$ cat src/rtl/game_pkg.sv
// Shared phase encodings, widths and default durations for the game sequencer.
// Optional pause feature is built in when GAME_PAUSE_EN is defined.
package game_pkg;

    localparam int PH_W  = 3;
    localparam int SEC_W = 7;

    localparam logic [PH_W-1:0] PH_OPEN = 3'd0;
    localparam logic [PH_W-1:0] PH_CD3  = 3'd1;
    localparam logic [PH_W-1:0] PH_CD2  = 3'd2;
    localparam logic [PH_W-1:0] PH_CD1  = 3'd3;
    localparam logic [PH_W-1:0] PH_PLAY = 3'd4;
    localparam logic [PH_W-1:0] PH_OVER = 3'd5;

    localparam int DEF_TICK_DIV  = 100_000_000;
    localparam int DEF_OPEN_SECS = 4;
    localparam int DEF_CD_SECS   = 1;
    localparam int DEF_GAME_SECS = 120;

    // Phase order; OVER loops back to the opening screen.
    function automatic logic [PH_W-1:0] phase_next(
        input logic [PH_W-1:0] ph
    );
        case (ph)
            PH_OPEN: return PH_CD3;
            PH_CD3:  return PH_CD2;
            PH_CD2:  return PH_CD1;
            PH_CD1:  return PH_PLAY;
            PH_PLAY: return PH_OVER;
            default: return PH_OPEN;
        endcase
    endfunction

endpackage

$ cat src/rtl/sec_prescaler.sv
// One-second prescaler: counts 0..TICK_DIV-1, freezes on hold, restarts on clr.
// tick is the wrap cycle; sec_tick is its registered copy for the outside world.
module sec_prescaler
    import game_pkg::*;
#(
    parameter int TICK_DIV = DEF_TICK_DIV
) (
    input  logic clk,
    input  logic reset,
    input  logic clr,
    input  logic hold,
    output logic tick,
    output logic sec_tick
);

    localparam int PW = (TICK_DIV > 1) ? $clog2(TICK_DIV) : 1;
    localparam logic [PW-1:0] LAST = PW'(TICK_DIV - 1);

    logic [PW-1:0] r_pre;
    logic          r_sec_tick;

    assign tick     = !hold && (r_pre == LAST);
    assign sec_tick = r_sec_tick;

    // Prescale counter: restart on clr, freeze on hold, wrap at LAST.
    always_ff @(posedge clk) begin
        if (reset) begin
            r_pre <= '0;
        end else if (clr) begin
            r_pre <= '0;
        end else if (hold) begin
            r_pre <= r_pre;
        end else if (tick) begin
            r_pre <= '0;
        end else begin
            r_pre <= r_pre + PW'(1);
        end
    end

    // Registered one-cycle second pulse.
    always_ff @(posedge clk) begin
        if (reset) begin
            r_sec_tick <= 1'b0;
        end else begin
            r_sec_tick <= tick;
        end
    end

endmodule

$ cat src/rtl/game_phase_ctrl.sv
// Game sequencer: OPEN -> CD3/CD2/CD1 -> PLAY -> OVER, committed on frame_start.
// Define GAME_PAUSE_EN to let pause freeze the play timer.
module game_phase_ctrl
    import game_pkg::*;
#(
    parameter int TICK_DIV  = DEF_TICK_DIV,
    parameter int OPEN_SECS = DEF_OPEN_SECS,
    parameter int CD_SECS   = DEF_CD_SECS,
    parameter int GAME_SECS = DEF_GAME_SECS
) (
    input  logic             clk,
    input  logic             reset,
    input  logic             frame_start,
    input  logic             start_req,
    input  logic             pause,
    output logic [PH_W-1:0]  phase,
    output logic             num_en,
    output logic             play_en,
    output logic             game_over,
    output logic             sec_tick,
    output logic [SEC_W-1:0] secs_left
);

    localparam logic [SEC_W-1:0] OPEN_D = SEC_W'(OPEN_SECS);
    localparam logic [SEC_W-1:0] CD_D   = SEC_W'(CD_SECS);
    localparam logic [SEC_W-1:0] GAME_D = SEC_W'(GAME_SECS);

    logic [PH_W-1:0]  r_phase;
    logic [SEC_W-1:0] r_sec;
    logic             r_pend;
    logic             r_num_en;
    logic             r_play_en;
    logic             r_game_over;
    logic [SEC_W-1:0] r_secs_left;

    logic [PH_W-1:0]  w_phase_nxt;
    logic [SEC_W-1:0] w_sec_nxt;
    logic             w_pend_nxt;
    logic [SEC_W-1:0] w_dur;
    logic [SEC_W-1:0] w_sec_inc;
    logic             w_tick;
    logic             w_hold;
    logic             w_paused;
    logic             w_expire;
    logic             w_start;
    logic             w_event;
    logic             w_commit;
    logic             w_num_en;
    logic             w_play_en;
    logic             w_game_over;
    logic [SEC_W-1:0] w_secs_left;

`ifdef GAME_PAUSE_EN
    assign w_paused = pause && (r_phase == PH_PLAY) && !r_pend;
`else
    // pause is a don't-care in this build.
    assign w_paused = pause & 1'b0;
`endif

    assign w_hold    = r_pend || w_paused;
    assign w_sec_inc = r_sec + SEC_W'(1);
    assign w_expire  = w_tick && (r_phase != PH_OVER) && (w_sec_inc == w_dur);
    assign w_start   = start_req && !r_pend &&
                       ((r_phase == PH_OPEN) || (r_phase == PH_OVER));
    assign w_event   = w_expire || w_start;
    assign w_commit  = frame_start && (r_pend || w_event);

    sec_prescaler #(
        .TICK_DIV (TICK_DIV)
    ) u_pre (
        .clk      (clk),
        .reset    (reset),
        .clr      (w_commit),
        .hold     (w_hold),
        .tick     (w_tick),
        .sec_tick (sec_tick)
    );

    // Duration of the current phase in seconds.
    always_comb begin
        w_dur = '0;
        case (r_phase)
            PH_OPEN:                w_dur = OPEN_D;
            PH_CD3, PH_CD2, PH_CD1: w_dur = CD_D;
            PH_PLAY:                w_dur = GAME_D;
            default:                w_dur = '0;
        endcase
    end

    // State register: phase, seconds-in-phase and pending commit.
    always_ff @(posedge clk) begin
        if (reset) begin
            r_phase <= PH_OPEN;
            r_sec   <= '0;
            r_pend  <= 1'b0;
        end else begin
            r_phase <= w_phase_nxt;
            r_sec   <= w_sec_nxt;
            r_pend  <= w_pend_nxt;
        end
    end

    // Next state: commit on a frame boundary, else count and latch expiry.
    always_comb begin
        w_phase_nxt = r_phase;
        w_sec_nxt   = r_sec;
        w_pend_nxt  = r_pend;
        if (w_commit) begin
            w_phase_nxt = phase_next(r_phase);
            w_sec_nxt   = '0;
            w_pend_nxt  = 1'b0;
        end else begin
            if (w_tick) begin
                w_sec_nxt = w_sec_inc;
            end
            if (w_event) begin
                w_pend_nxt = 1'b1;
            end
        end
    end

    // Output decode from the next state so outputs move on the commit edge.
    always_comb begin
        w_num_en    = (w_phase_nxt == PH_CD3) || (w_phase_nxt == PH_CD2) ||
                      (w_phase_nxt == PH_CD1);
        w_play_en   = (w_phase_nxt == PH_PLAY) && !w_paused;
        w_game_over = (w_phase_nxt == PH_OVER);
        w_secs_left = GAME_D;
        if (w_phase_nxt == PH_OVER) begin
            w_secs_left = '0;
        end else if (w_phase_nxt == PH_PLAY) begin
            w_secs_left = GAME_D - w_sec_nxt;
        end
    end

    // Output registers.
    always_ff @(posedge clk) begin
        if (reset) begin
            r_num_en    <= 1'b0;
            r_play_en   <= 1'b0;
            r_game_over <= 1'b0;
            r_secs_left <= GAME_D;
        end else begin
            r_num_en    <= w_num_en;
            r_play_en   <= w_play_en;
            r_game_over <= w_game_over;
            r_secs_left <= w_secs_left;
        end
    end

    assign phase     = r_phase;
    assign num_en    = r_num_en;
    assign play_en   = r_play_en;
    assign game_over = r_game_over;
    assign secs_left = r_secs_left;

endmodule
$ cat config.mk
export PLATFORM = ihp-sg13g2
export DESIGN_NAME = game_phase_ctrl
export DESIGN_NICKNAME = d
export VERILOG_FILES = /design/src/rtl/game_pkg.sv /design/src/rtl/sec_prescaler.sv /design/src/rtl/game_phase_ctrl.sv
export SDC_FILE = /design/constraint.sdc
export NUM_CORES = 1
export LEC_CHECK = 0
export ABC_AREA = 1
export BUFFER_PORTS_ARGS = -buffer_cell sg13g2_buf_2
export CAP_MARGIN = 0
export CORE_MARGIN = 25
export CORE_UTILIZATION = 38
export CTS_CLUSTER_DIAMETER = 120
export DETAILED_ROUTE_END_ITERATION = 12
export HOLD_SLACK_MARGIN = 0.15
export MAX_ROUTING_LAYER = Metal4
export SYNTH_ARGS = -nofsm -noshare
export SYNTH_HDL_FRONTEND = slang
export SYNTH_SLANG_ARGS = --single-unit
$ cat constraint.sdc
create_clock -name clk -period 1.46 [get_ports clk]
set_input_delay 0.292 -clock clk [delete_from_list [all_inputs] [get_ports clk]]
set_output_delay 0.292 -clock clk [all_outputs]
set_load 0.1 [all_outputs]
==> reports/qor.log, run 1 <==
[placement] DP Worst Slack -0.297 ns
[drt] number of vias per cell after detailed routing 4.72
[pwr] static leakage 325 nW
[floorplan] height of the chip 160 um
[floorplan] Initial Utilization 0.399
[pwr] Peak VDD IR 5860 uV
[final_layout] nets@finish 544
[pwr] share of total power in the clock network 0.208
[floorplan] Top Ports 19
[clock_tree] master cell of the clock root buffer sg13g2_buf_4
[sta] setup repair after global routing missed its margin true
[min_path] hold worst-path end r_sec[0]
[drt] Metal3 wire length 3400 um
[synthesis] xor/xnor share of the synthesized area 0.0220
[setup_path] required time of the critical path 1.58 ns
[run_status] violated checks negative setup slack
[synthesis] combined area of all synthesized cells 4620 um^2
[grt] number of global-route vias before repair 2681
[clock_tree] sinks on the clock net 49
[synthesis] largest family of logic cells by synthesized area simple AND/OR/NAND/NOR gates
[synthesis] synth warn 1
[setup_path] WP data arrival 1.88 ns
[clock_tree] Longest Clk Path Bufs 2
[floorplan] area of the die 25700 um^2
[sta] worst slew slack as a fraction of its limit 0.907
[min_path] class of the tightest hold or removal check in -> reg
[placement] Final HPWL DP 6540 um
[clock_tree] clock tree from TritonCTS done
[grt] global-route wire length before repair 14900 um
[pwr] register share of total power 0.688
[synthesis] share of synthesized cell area in and, or, nand and nor gates 0.348
[sta] number of max-fanout violations in the final report 0
[run_status] outcome finished with violations
[sta] Post-Route Setup TNS -8.47 ns
[synthesis] count of mapped cells out of synthesis 317
[sta] final worst path period need 1.75 ns
[synthesis] share of the synthesized area in compound gates (AO/OA/AOI/OAI) 0.0495
[setup_path] R2R Path End secs_left[0]
[drt] highest routed layer Metal4
[clock_tree] CTS hold repair buffers 0
[final_layout] Fillers 641
[setup_path] category of the worst setup path capture point flip-flop
[pwr] switching share of total power 0.176
[pwr] total chip power 0.00265 W
[sta] Fin. Hold Viols 0
[pwr] combinational cell fraction of total power 0.104
[synthesis] most common flop cell mapped by yosys sg13g2_dfrbpq_1
[synthesis] Netlist cell types 29
[placement] placer's final routability congestion estimate 0.577
[drt] final routed DRC violation total 0
[synthesis] most used standard cells in the synthesized netlist 60 x sg13g2_nor2_1, 49 x sg13g2_dfrbpq_1, 48 x sg13g2_nand2_1
[final_layout] number of diodes 0
[floorplan] num tapcells 0
[sta] least setup slack across all paths after layout -0.293 ns
[floorplan] number of placement rows 28
[clock_tree] number of buffers created by CTS 9
[synthesis] fraction of the yosys area taken by sequential cells 0.520
[clock_tree] clock latency reported for the late side of the worst-skew pair 0.23 ns
[setup_path] Register-to-Register Path Depth 17
[synthesis] post-synth top area cell sg13g2_dfrbpq_1
[sta] pins over their slew limit 0
[sta] final clock skew 0.00656 ns
[synthesis] cells taking the most area after synthesis sg13g2_dfrbpq_1 52%, sg13g2_nor2_1 9.4%, sg13g2_nand2_1 7.5%, sg13g2_nor3_1 6.3%, sg13g2_inv_1 4.5%
[clock_tree] H-Tree Depth 3
[drt] count of antenna-violating nets left after detailed routing 0
[sta] ratio of final minimum period to clock period 1.20
[sta] final-report setup violation count 47
[drt] Via Count 2567
[grt] GR Util All Layers 0.0685
[min_path] number of cells traversed by the worst hold path 2
[pwr] Sw Pwr 0.000466 W
[min_path] min-delay src reset
[synthesis] fraction of synthesized area in multiplexers 0
[clock_tree] clock slew at the register clock pins of the worst setup and hold paths 0.05 ns
[grt] maximum number of pins on one net before global-route repair 9
[setup_path] minimum setup slack among reg-to-reg paths -0.29 ns
[floorplan] overall die width 160 um
[setup_path] nature of the critical path startpoint flip-flop
[floorplan] CORE AREA 11600 um^2
[drt] total detailed-routing wirelength 9090 um
[drt] number of detailed-route iterations in the first pass 4
[final_layout] Layout Utilization 0.598
[drt] Routed Metal2 length 5430 um
[final_layout] fraction of final layout cells sized beyond drive strength 1 0.279
[setup_path] biggest fanout along the worst timing path 8
[placement] buffers added on ports 17
[setup_path] launching point of the worst reg2reg path r_sec[0]
[drt] WL per Instance 16.7 um
[pwr] Power Internal 0.00219 W
[grt] number of antenna violations at the first check in global routing 0
[setup_path] category of the most critical setup path reg -> reg
[flow_run] max-cap check violation count 0
[pwr] cell area power density 383 nW/um^2
[sta] Max Fclk 571 MHz
[final_layout] growth of design area from synthesis to finish 50.0%
[sta] transition time of the tightest slew-check pin 0.233 ns
[drt] Metal4 Wirelength 263 um
[synthesis] per-instance average area after synthesis 14.6 um^2
[synthesis] count leader, synth sg13g2_nor2_1
[grt] total grt overflow 0
[drt] count of routing violations after the opening detailed-route iteration 131
[synthesis] flops & latches, synth 49
[synthesis] share of Yosys cell area claimed by the top area cell type 0.520
cell type report:
type,instances,area [um^2],share of cell area
inverters,42,249,0.0359
flip-flops and latches,49,2420,0.349
tie cells,49,356,0.0513
clock inverters,7,38.1,0.00550
repair buffers,167,1510,0.218
multi-input cells,221,2230,0.321
clock buffers,9,131,0.0189
worst max-delay path, stage by stage (launching register included):
cell and delay, ns:
sg13g2_dfrbpq_2 0.21, sg13g2_nand2_2 0.06, sg13g2_nor2b_2 0.06, sg13g2_nand3_1 0.15
sg13g2_xnor2_1 0.17, sg13g2_nor2_1 0.08, sg13g2_nand2_1 0.08, sg13g2_nand2_2 0.05
sg13g2_nand2_2 0.05, sg13g2_nand2_2 0.04, sg13g2_nand2_2 0.10, sg13g2_buf_2 0.11
sg13g2_o21ai_1 0.15, sg13g2_buf_1 0.11, sg13g2_nor2_2 0.04, sg13g2_nand2_2 0.07
sg13g2_buf_2 0.09, sg13g2_nor2_2 0.03
power groups by stage:
| stage | Combinational (W) | Clock [W] | Sequential [W] |
|---|---|---|---|
| 2_1_floorplan | 0.0000830 | 0 | 0.00188 |
| 3_3_place_gp | 0.000187 | 0 | 0.00185 |
| 3_5_place_dp | 0.000189 | 0 | 0.00185 |
| 4_1_cts | 0.000259 | 0.000582 | 0.00182 |
| 5_1_grt | 0.000304 | 0.000635 | 0.00182 |
| 6_report | 0.000277 | 0.000551 | 0.00183 |
how the worst max path moves through the flow:
stage	start	end	slack [ns]
CTS	r_sec[0]	secs_left[6]	-0.26
floorplan	phase[2]	secs_left[5]	-0.13
finish	r_sec[0]	secs_left[0]	-0.29
detailed placement	r_sec[0]	u_pre.r_pre[21]	-0.30
global placement	r_sec[0]	secs_left[6]	-0.22
global route	r_sec[0]	secs_left[4]	-0.46
flip-flops by register name, summed over array words and instances (netlist names):
name,cells
game_over,1
num_en,1
phase,3
play_en,1
r_pend,1
r_sec,7
secs_left,7
u_pre.r_pre,27
u_pre.sec_tick,1
logic make-up (layout without fill, tap and decap cells):
family                 after synthesis  count (layout)
flip-flops                          49              49
buffers and inverters               46             225
AO/OA/AOI/OAI                       24              24
AND/OR/NAND/NOR                    190             190
XOR/XNOR                             7               7
other                                1              49
stage by stage:
stage               instances  hold WS, ns  cell area (um^2)
floorplan                 365        0.270              5020
global placement          499        0.340              6040
detailed placement        499        0.337              6040
CTS                       542        0.198              6770
global route              544        0.194              6930
finish                    544        0.215              6930
cells in the final DEF (no fill, tap or decap), drive strengths merged:
cell and n:
tiehi 49, and3 6, nand3 11, xor2 1, a22oi 1, buf 176, nand2 53, dfrbpq 49
a21o 1, a21oi 10, o21ai 12, nor2b 9, nand4 3, nor3 35, nand2b 8, and2 2
nor2 63, inv 49, xnor2 6
what timing repair did:
action	in CTS	in global routing
gates resized for setup	55	49
setup endpoints to repair	47	48
setup buffers	27	12
pin swaps	15	20
metal layers:
metal | GRT usage | up-vias
Metal5 | - | -
Metal4 | 0 | 0
Metal3 | 0.0721 | 50
Metal2 | 0.132 | 1073
Metal1 | - | 1444
Note: power is estimated with default switching activity, not from simulation.
==> run 2: changes to the inputs <==
--- a/config.mk
+++ b/config.mk
@@ -10,10 +10,12 @@
 export CAP_MARGIN = 0
 export CORE_MARGIN = 25
 export CORE_UTILIZATION = 38
+export CTS_BUF_LIST = sg13g2_buf_4
 export CTS_CLUSTER_DIAMETER = 120
 export DETAILED_ROUTE_END_ITERATION = 12
 export HOLD_SLACK_MARGIN = 0.15
 export MAX_ROUTING_LAYER = Metal4
+export SETUP_SLACK_MARGIN = 0.15
 export SYNTH_ARGS = -nofsm -noshare
 export SYNTH_HDL_FRONTEND = slang
 export SYNTH_SLANG_ARGS = --single-unit
==> reports/qor.log, run 2 (same netlist as run 1, synthesis figures left out) <==
[final_layout] max FFs per register 27
[floorplan] Initial Utilization 0.399
[sta] ratio of final minimum period to clock period 1.21
[clock_tree] CTS hold repair buffers 0
[flow_run] max-cap check violation count 0
[setup_path] category of the worst setup path capture point flip-flop
[final_layout] growth of design area from synthesis to finish 40.9%
[final_layout] number of diodes 0
[pwr] Sw Pwr 0.000463 W
[grt] GR Util All Layers 0.0687
[pwr] Power Internal 0.00214 W
[floorplan] CORE AREA 11600 um^2
[final_layout] fraction of final layout cells sized beyond drive strength 1 0.187
[clock_tree] Longest Clk Path Bufs 2
[grt] Metal3 track demand over resource 0.0673
[clock_tree] clock latency reported for the late side of the worst-skew pair 0.24 ns
[pwr] cell area power density 400 nW/um^2
[pwr] register share of total power 0.700
[grt] number of antenna violations at the first check in global routing 0
[sta] transition time of the tightest slew-check pin 0.227 ns
[final_layout] nets@finish 534
[sta] final clock skew 0.00525 ns
[sta] final worst path period need 1.77 ns
[floorplan] height of the chip 160 um
[run_status] outcome finished with violations
[floorplan] Top Ports 19
[grt] total grt overflow 0
[clock_tree] number of buffers created by CTS 9
[min_path] class of the tightest hold or removal check in -> reg
[grt] number of global-route vias before repair 2568
[sta] Max Fclk 564 MHz
[floorplan] overall die width 160 um
[placement] cell area after placement 6020 um^2
[pwr] share of total power in the clock network 0.215
[pwr] switching share of total power 0.178
[clock_tree] sinks on the clock net 49
[setup_path] category of the most critical setup path reg -> reg
[clock_tree] master cell of the clock root buffer sg13g2_buf_4
[drt] number of detailed-route iterations in the first pass 4
[sta] worst slew slack as a fraction of its limit 0.909
[setup_path] nature of the critical path startpoint flip-flop
[final_layout] commonest non-fill, non-tap cell in the layout sg13g2_buf_1
[clock_tree] clock slew at the register clock pins of the worst setup and hold paths 0.05 ns
[placement] Final HPWL DP 6600 um
[min_path] min-delay src reset
[setup_path] required time of the critical path 1.58 ns
[grt] busiest grt layer Metal2
[floorplan] num tapcells 0
[drt] Via Count 2547
[grt] maximum number of pins on one net before global-route repair 9
[setup_path] source of the critical timing path r_sec[1]
[placement] placer's final routability congestion estimate 0.569
[sta] post-route worst hold slack 0.240 ns
[sta] Post-Route Setup TNS -9.01 ns
[drt] count of antenna-violating nets left after detailed routing 0
[clock_tree] clock tree from TritonCTS done
[final_layout] most frequent cells in the layout 128 x sg13g2_buf_1, 52 x sg13g2_nor2_1, 49 x sg13g2_tiehi
[pwr] combinational cell fraction of total power 0.085
[floorplan] area of the die 25700 um^2
[placement] buffers added on ports 17
[grt] Metal2 demand-to-capacity share in global routing 0.138
[sta] final-report setup violation count 45
[drt] WL per Instance 16.4 um
[pwr] total chip power 0.00260 W
[run_status] violated checks negative setup slack
[setup_path] launching point of the worst reg2reg path r_sec[1]
[floorplan] number of placement rows 28
[final_layout] Top reg by flops u_pre.r_pre
[sta] number of max-fanout violations in the final report 0
[grt] global-route wire length before repair 14800 um
[final_layout] finished layout cell area 6510 um^2
[drt] count of routing violations after the opening detailed-route iteration 147
[drt] number of vias per cell after detailed routing 4.77
[sta] Fin. Hold Viols 0
[setup_path] WP data arrival 1.89 ns
[grt] global routing Metal4 resource utilization 0.00122
[final_layout] Layout Cells excl Fill 534
[sta] setup repair after global routing missed its margin true
[pwr] static leakage 339 nW
[clock_tree] H-Tree Depth 3
[drt] total detailed-routing wirelength 8750 um
[placement] placed cells 495
[pwr] Peak VDD IR 3070 uV
[drt] final routed DRC violation total 0
[setup_path] biggest fanout along the worst timing path 7
[sta] least setup slack across all paths after layout -0.314 ns
[sta] pins over their slew limit 0
-- run 2: area by class of cell --
class | count | area, um^2
Sequential cell | 49 | 2410
Inverter | 42 | 250
Clock inverter | 7 | 38.1
Multi-Input combinational cell | 221 | 2110
Fill cell | 676 | 5070
Timing Repair Buffer | 157 | 1220
Clock buffer | 9 | 131
Tie cell | 49 | 356
-- run 2: power groups by stage --
stage / clock, W / sequential [W] / combinational [W]
floorplan: 0 / 0.00188 / 0.0000879
global placement: 0 / 0.00185 / 0.000176
detailed placement: 0 / 0.00185 / 0.000179
CTS: 0.000583 / 0.00182 / 0.000210
global route: 0.000642 / 0.00182 / 0.000245
finish: 0.000561 / 0.00182 / 0.000221
-- run 2: critical path, stage by stage (launching register included) --
cell             delay, ns
sg13g2_dfrbpq_2       0.20
sg13g2_buf_1          0.09
sg13g2_nand3_1        0.12
sg13g2_nand2_1        0.07
sg13g2_nand2_1        0.09
sg13g2_nor3_2         0.10
sg13g2_nand3_1        0.11
sg13g2_nand2_2        0.06
sg13g2_nand2_2        0.05
sg13g2_nand2_2        0.04
sg13g2_nand2_2        0.09
sg13g2_buf_2          0.10
sg13g2_o21ai_1        0.20
sg13g2_buf_1          0.13
sg13g2_nor2_2         0.04
sg13g2_nand2_2        0.05
sg13g2_inv_4          0.03
sg13g2_a21oi_2        0.05
-- run 2: worst paths after layout --
check / end / slack [ns] / cells past startpoint
worst max-delay path: secs_left[5] / -0.31 / 17
worst min-delay path: r_sec[2] / 0.24 / 2
worst max register to register: secs_left[5] / -0.31 / 17
worst min register to register: u_pre.r_pre[21] / 0.36 / 3
-- run 2: metrics by stage --
| stage | util | setup slack [ns] |
|---|---|---|
| final | 0.562 | -0.314 |
| after global routing | 0.562 | -0.480 |
| after CTS | 0.557 | -0.290 |
| after detailed placement | 0.520 | -0.316 |
| after global placement | 0.520 | -0.204 |
| after floorplan | - | -0.129 |
-- run 2: routing by layer --
metal,wire (um),share of wire
Metal2,5170,0.59
Metal3,3220,0.37
Metal4,357,0.041
Metal5,0,0
-- run 2: what timing repair did --
item,in CTS,in global routing
setup endpoints to repair,48,48
setup buffers,23,0
gates resized for setup,23,12
pin swaps,22,7
==> run 3: changes to the inputs <==
--- a/config.mk
+++ b/config.mk
@@ -6,13 +6,14 @@
 export NUM_CORES = 1
 export LEC_CHECK = 0
 export ABC_AREA = 1
-export BUFFER_PORTS_ARGS = -buffer_cell sg13g2_buf_2
 export CAP_MARGIN = 0
 export CORE_MARGIN = 25
 export CORE_UTILIZATION = 38
 export CTS_BUF_LIST = sg13g2_buf_4
 export CTS_CLUSTER_DIAMETER = 120
 export DETAILED_ROUTE_END_ITERATION = 12
+export DONT_BUFFER_PORTS = 1
+export GPL_ROUTABILITY_DRIVEN = 1
 export HOLD_SLACK_MARGIN = 0.15
 export MAX_ROUTING_LAYER = Metal4
 export SETUP_SLACK_MARGIN = 0.15
==> reports/qor.log, run 3 (same netlist as run 1, synthesis figures left out) <==
[setup_path] Crit-path slowest cell sg13g2_dfrbpq_2
[drt] Routed Metal2 length 5280 um
[floorplan] area of the die 25700 um^2
[placement] buffers added on ports 0
[setup_path] CP dominant cell by count sg13g2_nand2_2
[floorplan] CORE AREA 11600 um^2
[sta] pins over their slew limit 0
[final_layout] number of diodes 0
[floorplan] overall die width 160 um
[sta] Fin. Hold Viols 0
[sta] least setup slack across all paths after layout -0.340 ns
[setup_path] Critical Path, Cell by Cell buf_2 -> nand3_1 -> nand2_2 -> nand2_2 -> o21ai_1 -> nand2_1 -> nor2_2 -> nand2_2 -> nand2_2 -> nand2_2 -> buf_2 -> o21ai_1 -> buf_1 -> nor2_2 -> nand2_2 -> buf_1 -> buf_1 -> nor2_2
[pwr] switching share of total power 0.175
[grt] number of antenna violations at the first check in global routing 0
[drt] WL per Instance 17.2 um
[drt] count of routing violations after the opening detailed-route iteration 109
[min_path] min-delay src reset
[drt] total detailed-routing wirelength 9050 um
[setup_path] minimum setup slack among reg-to-reg paths -0.34 ns
[pwr] Peak VDD IR 4010 uV
[drt] number of detailed-route iterations in the first pass 6
[pwr] Power Internal 0.00219 W
[drt] Metal4 Wirelength 380 um
[sta] final-report setup violation count 48
[sta] setup repair after global routing missed its margin true
[final_layout] fraction of final layout cells sized beyond drive strength 1 0.252
[run_status] outcome finished with violations
[min_path] class of the tightest hold or removal check in -> reg
[clock_tree] clock slew at the register clock pins of the worst setup and hold paths 0.05 ns
[final_layout] nets@finish 527
[setup_path] category of the most critical setup path reg -> reg
[clock_tree] clock latency reported for the late side of the worst-skew pair 0.23 ns
[setup_path] CP peak stage delay 0.20 ns
[setup_path] Register-to-Register Path Depth 18
[grt] maximum number of pins on one net before global-route repair 11
[grt] total grt overflow 0
[drt] final routed DRC violation total 0
[final_layout] Top reg by flops u_pre.r_pre
[sta] ratio of final minimum period to clock period 1.23
[drt] Via Count 2529
[setup_path] WP data arrival 1.92 ns
[flow_run] max-cap check violation count 0
[final_layout] Layout Cells excl Fill 527
[setup_path] nature of the critical path startpoint flip-flop
[setup_path] biggest fanout along the worst timing path 6
[drt] Metal3 wire length 3390 um
[floorplan] Top Ports 19
[final_layout] growth of design area from synthesis to finish 48.1%
[setup_path] number of buffers and inverters on the critical path 5
[final_layout] Fillers 649
[final_layout] most frequent cells in the layout 118 x sg13g2_buf_1, 49 x sg13g2_tiehi, 45 x sg13g2_nor2_1
[floorplan] number of placement rows 28
[placement] placer's final routability congestion estimate 0.569
[grt] global-route wire length before repair 14900 um
[setup_path] required time of the critical path 1.58 ns
[sta] number of max-fanout violations in the final report 0
[setup_path] category of the worst setup path capture point flip-flop
[min_path] hold worst-path end phase[2]
[setup_path] R2R Path End secs_left[0]
[grt] GR Util All Layers 0.0692
[sta] final worst path period need 1.80 ns
[final_layout] max FFs per register 27
[run_status] violated checks negative setup slack
[pwr] share of total power in the clock network 0.206
[sta] Post-Route Setup TNS -9.40 ns
[placement] Final HPWL DP 6460 um
[clock_tree] clock tree from TritonCTS done
[sta] post-route worst hold slack 0.260 ns
[sta] Max Fclk 556 MHz
[drt] number of vias per cell after detailed routing 4.80
[floorplan] num tapcells 0
[pwr] total chip power 0.00265 W
[clock_tree] Longest Clk Path Bufs 2
[setup_path] launching point of the worst reg2reg path r_sec[1]
[clock_tree] H-Tree Depth 3
[drt] count of antenna-violating nets left after detailed routing 0
[min_path] number of cells traversed by the worst hold path 3
[sta] final clock skew 0.00570 ns
[clock_tree] number of buffers created by CTS 9
[final_layout] commonest non-fill, non-tap cell in the layout sg13g2_buf_1
[pwr] register share of total power 0.693
[pwr] Sw Pwr 0.000464 W
[pwr] cell area power density 388 nW/um^2
[setup_path] cell family with the largest share of critical-path delay simple AND/OR/NAND/NOR gates
[clock_tree] master cell of the clock root buffer sg13g2_buf_4
[grt] number of global-route vias before repair 2632
[sta] transition time of the tightest slew-check pin 0.424 ns
[sta] worst slew slack as a fraction of its limit 0.831
[pwr] combinational cell fraction of total power 0.101
[placement] placed cells 481
[pwr] static leakage 330 nW
[floorplan] Initial Utilization 0.399
[floorplan] height of the chip 160 um
[clock_tree] sinks on the clock net 49
[run 3: cell count changes in the layout (fill, tap and decap cells not counted), moves of 5 or more]
cell,previous run,this run
sg13g2_buf_1,128,118
sg13g2_buf_2,26,19
sg13g2_buf_8,1,8
sg13g2_nand2_1,35,30
sg13g2_nand2_2,18,23
sg13g2_nor2_1,52,45
sg13g2_nor2_2,11,18
sg13g2_nor3_1,20,6
sg13g2_nor3_2,15,29
[run 3: through the flow]
step / utilization / worst slack (ns) / area [um^2]
finish: 0.591 / -0.340 / 6840
global route: 0.591 / -0.485 / 6840
CTS: 0.576 / -0.283 / 6670
detailed placement: 0.511 / -0.316 / 5910
global placement: 0.511 / -0.254 / 5910
floorplan: - / -0.129 / 5060
[run 3: power by group through the flow]
stage	registers (W)	logic (W)	clock network, W
final	0.00184	0.000268	0.000547
after global routing	0.00184	0.000291	0.000626
after floorplan	0.00188	0.0000879	0
after global placement	0.00186	0.000159	0
after detailed placement	0.00186	0.000162	0
after CTS	0.00184	0.000241	0.000565
[run 3: how the worst max path moves through the flow]
stage / start / to / slack (ns) / cells after the start
floorplan: phase[2] / secs_left[5] / -0.13 / 16
global placement: r_sec[1] / secs_left[6] / -0.25 / 18
detailed placement: r_sec[1] / secs_left[4] / -0.32 / 19
CTS: r_sec[1] / secs_left[5] / -0.28 / 20
global route: r_sec[1] / secs_left[6] / -0.48 / 18
finish: r_sec[1] / secs_left[0] / -0.34 / 18
[run 3: cell type report]
cell class / count / area [um^2] / share of cell area
tie cells: 49 / 356 / 0.0520
multi-input cells: 221 / 2260 / 0.330
flip-flops and latches: 49 / 2410 / 0.352
repair buffers: 150 / 1380 / 0.202
clock inverters: 7 / 38.1 / 0.00557
clock buffers: 9 / 131 / 0.0191
inverters: 42 / 263 / 0.0385
[run 3: worst register-to-register path, stage delays in order (launching register included)]
cell	delay, ns
sg13g2_dfrbpq_2	0.20
sg13g2_buf_2	0.09
sg13g2_nand3_1	0.11
sg13g2_nand2_2	0.08
sg13g2_nand2_2	0.06
sg13g2_o21ai_1	0.11
sg13g2_nand2_1	0.11
sg13g2_nor2_2	0.08
sg13g2_nand2_2	0.06
sg13g2_nand2_2	0.04
sg13g2_nand2_2	0.11
sg13g2_buf_2	0.11
sg13g2_o21ai_1	0.11
sg13g2_buf_1	0.11
sg13g2_nor2_2	0.05
sg13g2_nand2_2	0.05
sg13g2_buf_1	0.09
sg13g2_buf_1	0.08
sg13g2_nor2_2	0.03
[run 3: metal layers]
metal | share of wire | GRT usage | vias to the layer above
Metal1 | - | - | 1413
Metal2 | 0.58 | 0.136 | 1053
Metal3 | 0.37 | 0.0698 | 63
Metal4 | 0.042 | 0.00140 | 0
Metal5 | 0 | - | -
[run 3: repair_timing]
item,CTS,global route
endpoints found under the setup margin,48,48
setup buffers,22,6
resized for setup,64,29
pin swaps,21,14
endpoints found under the hold margin,10,0
hold buffers,1,0
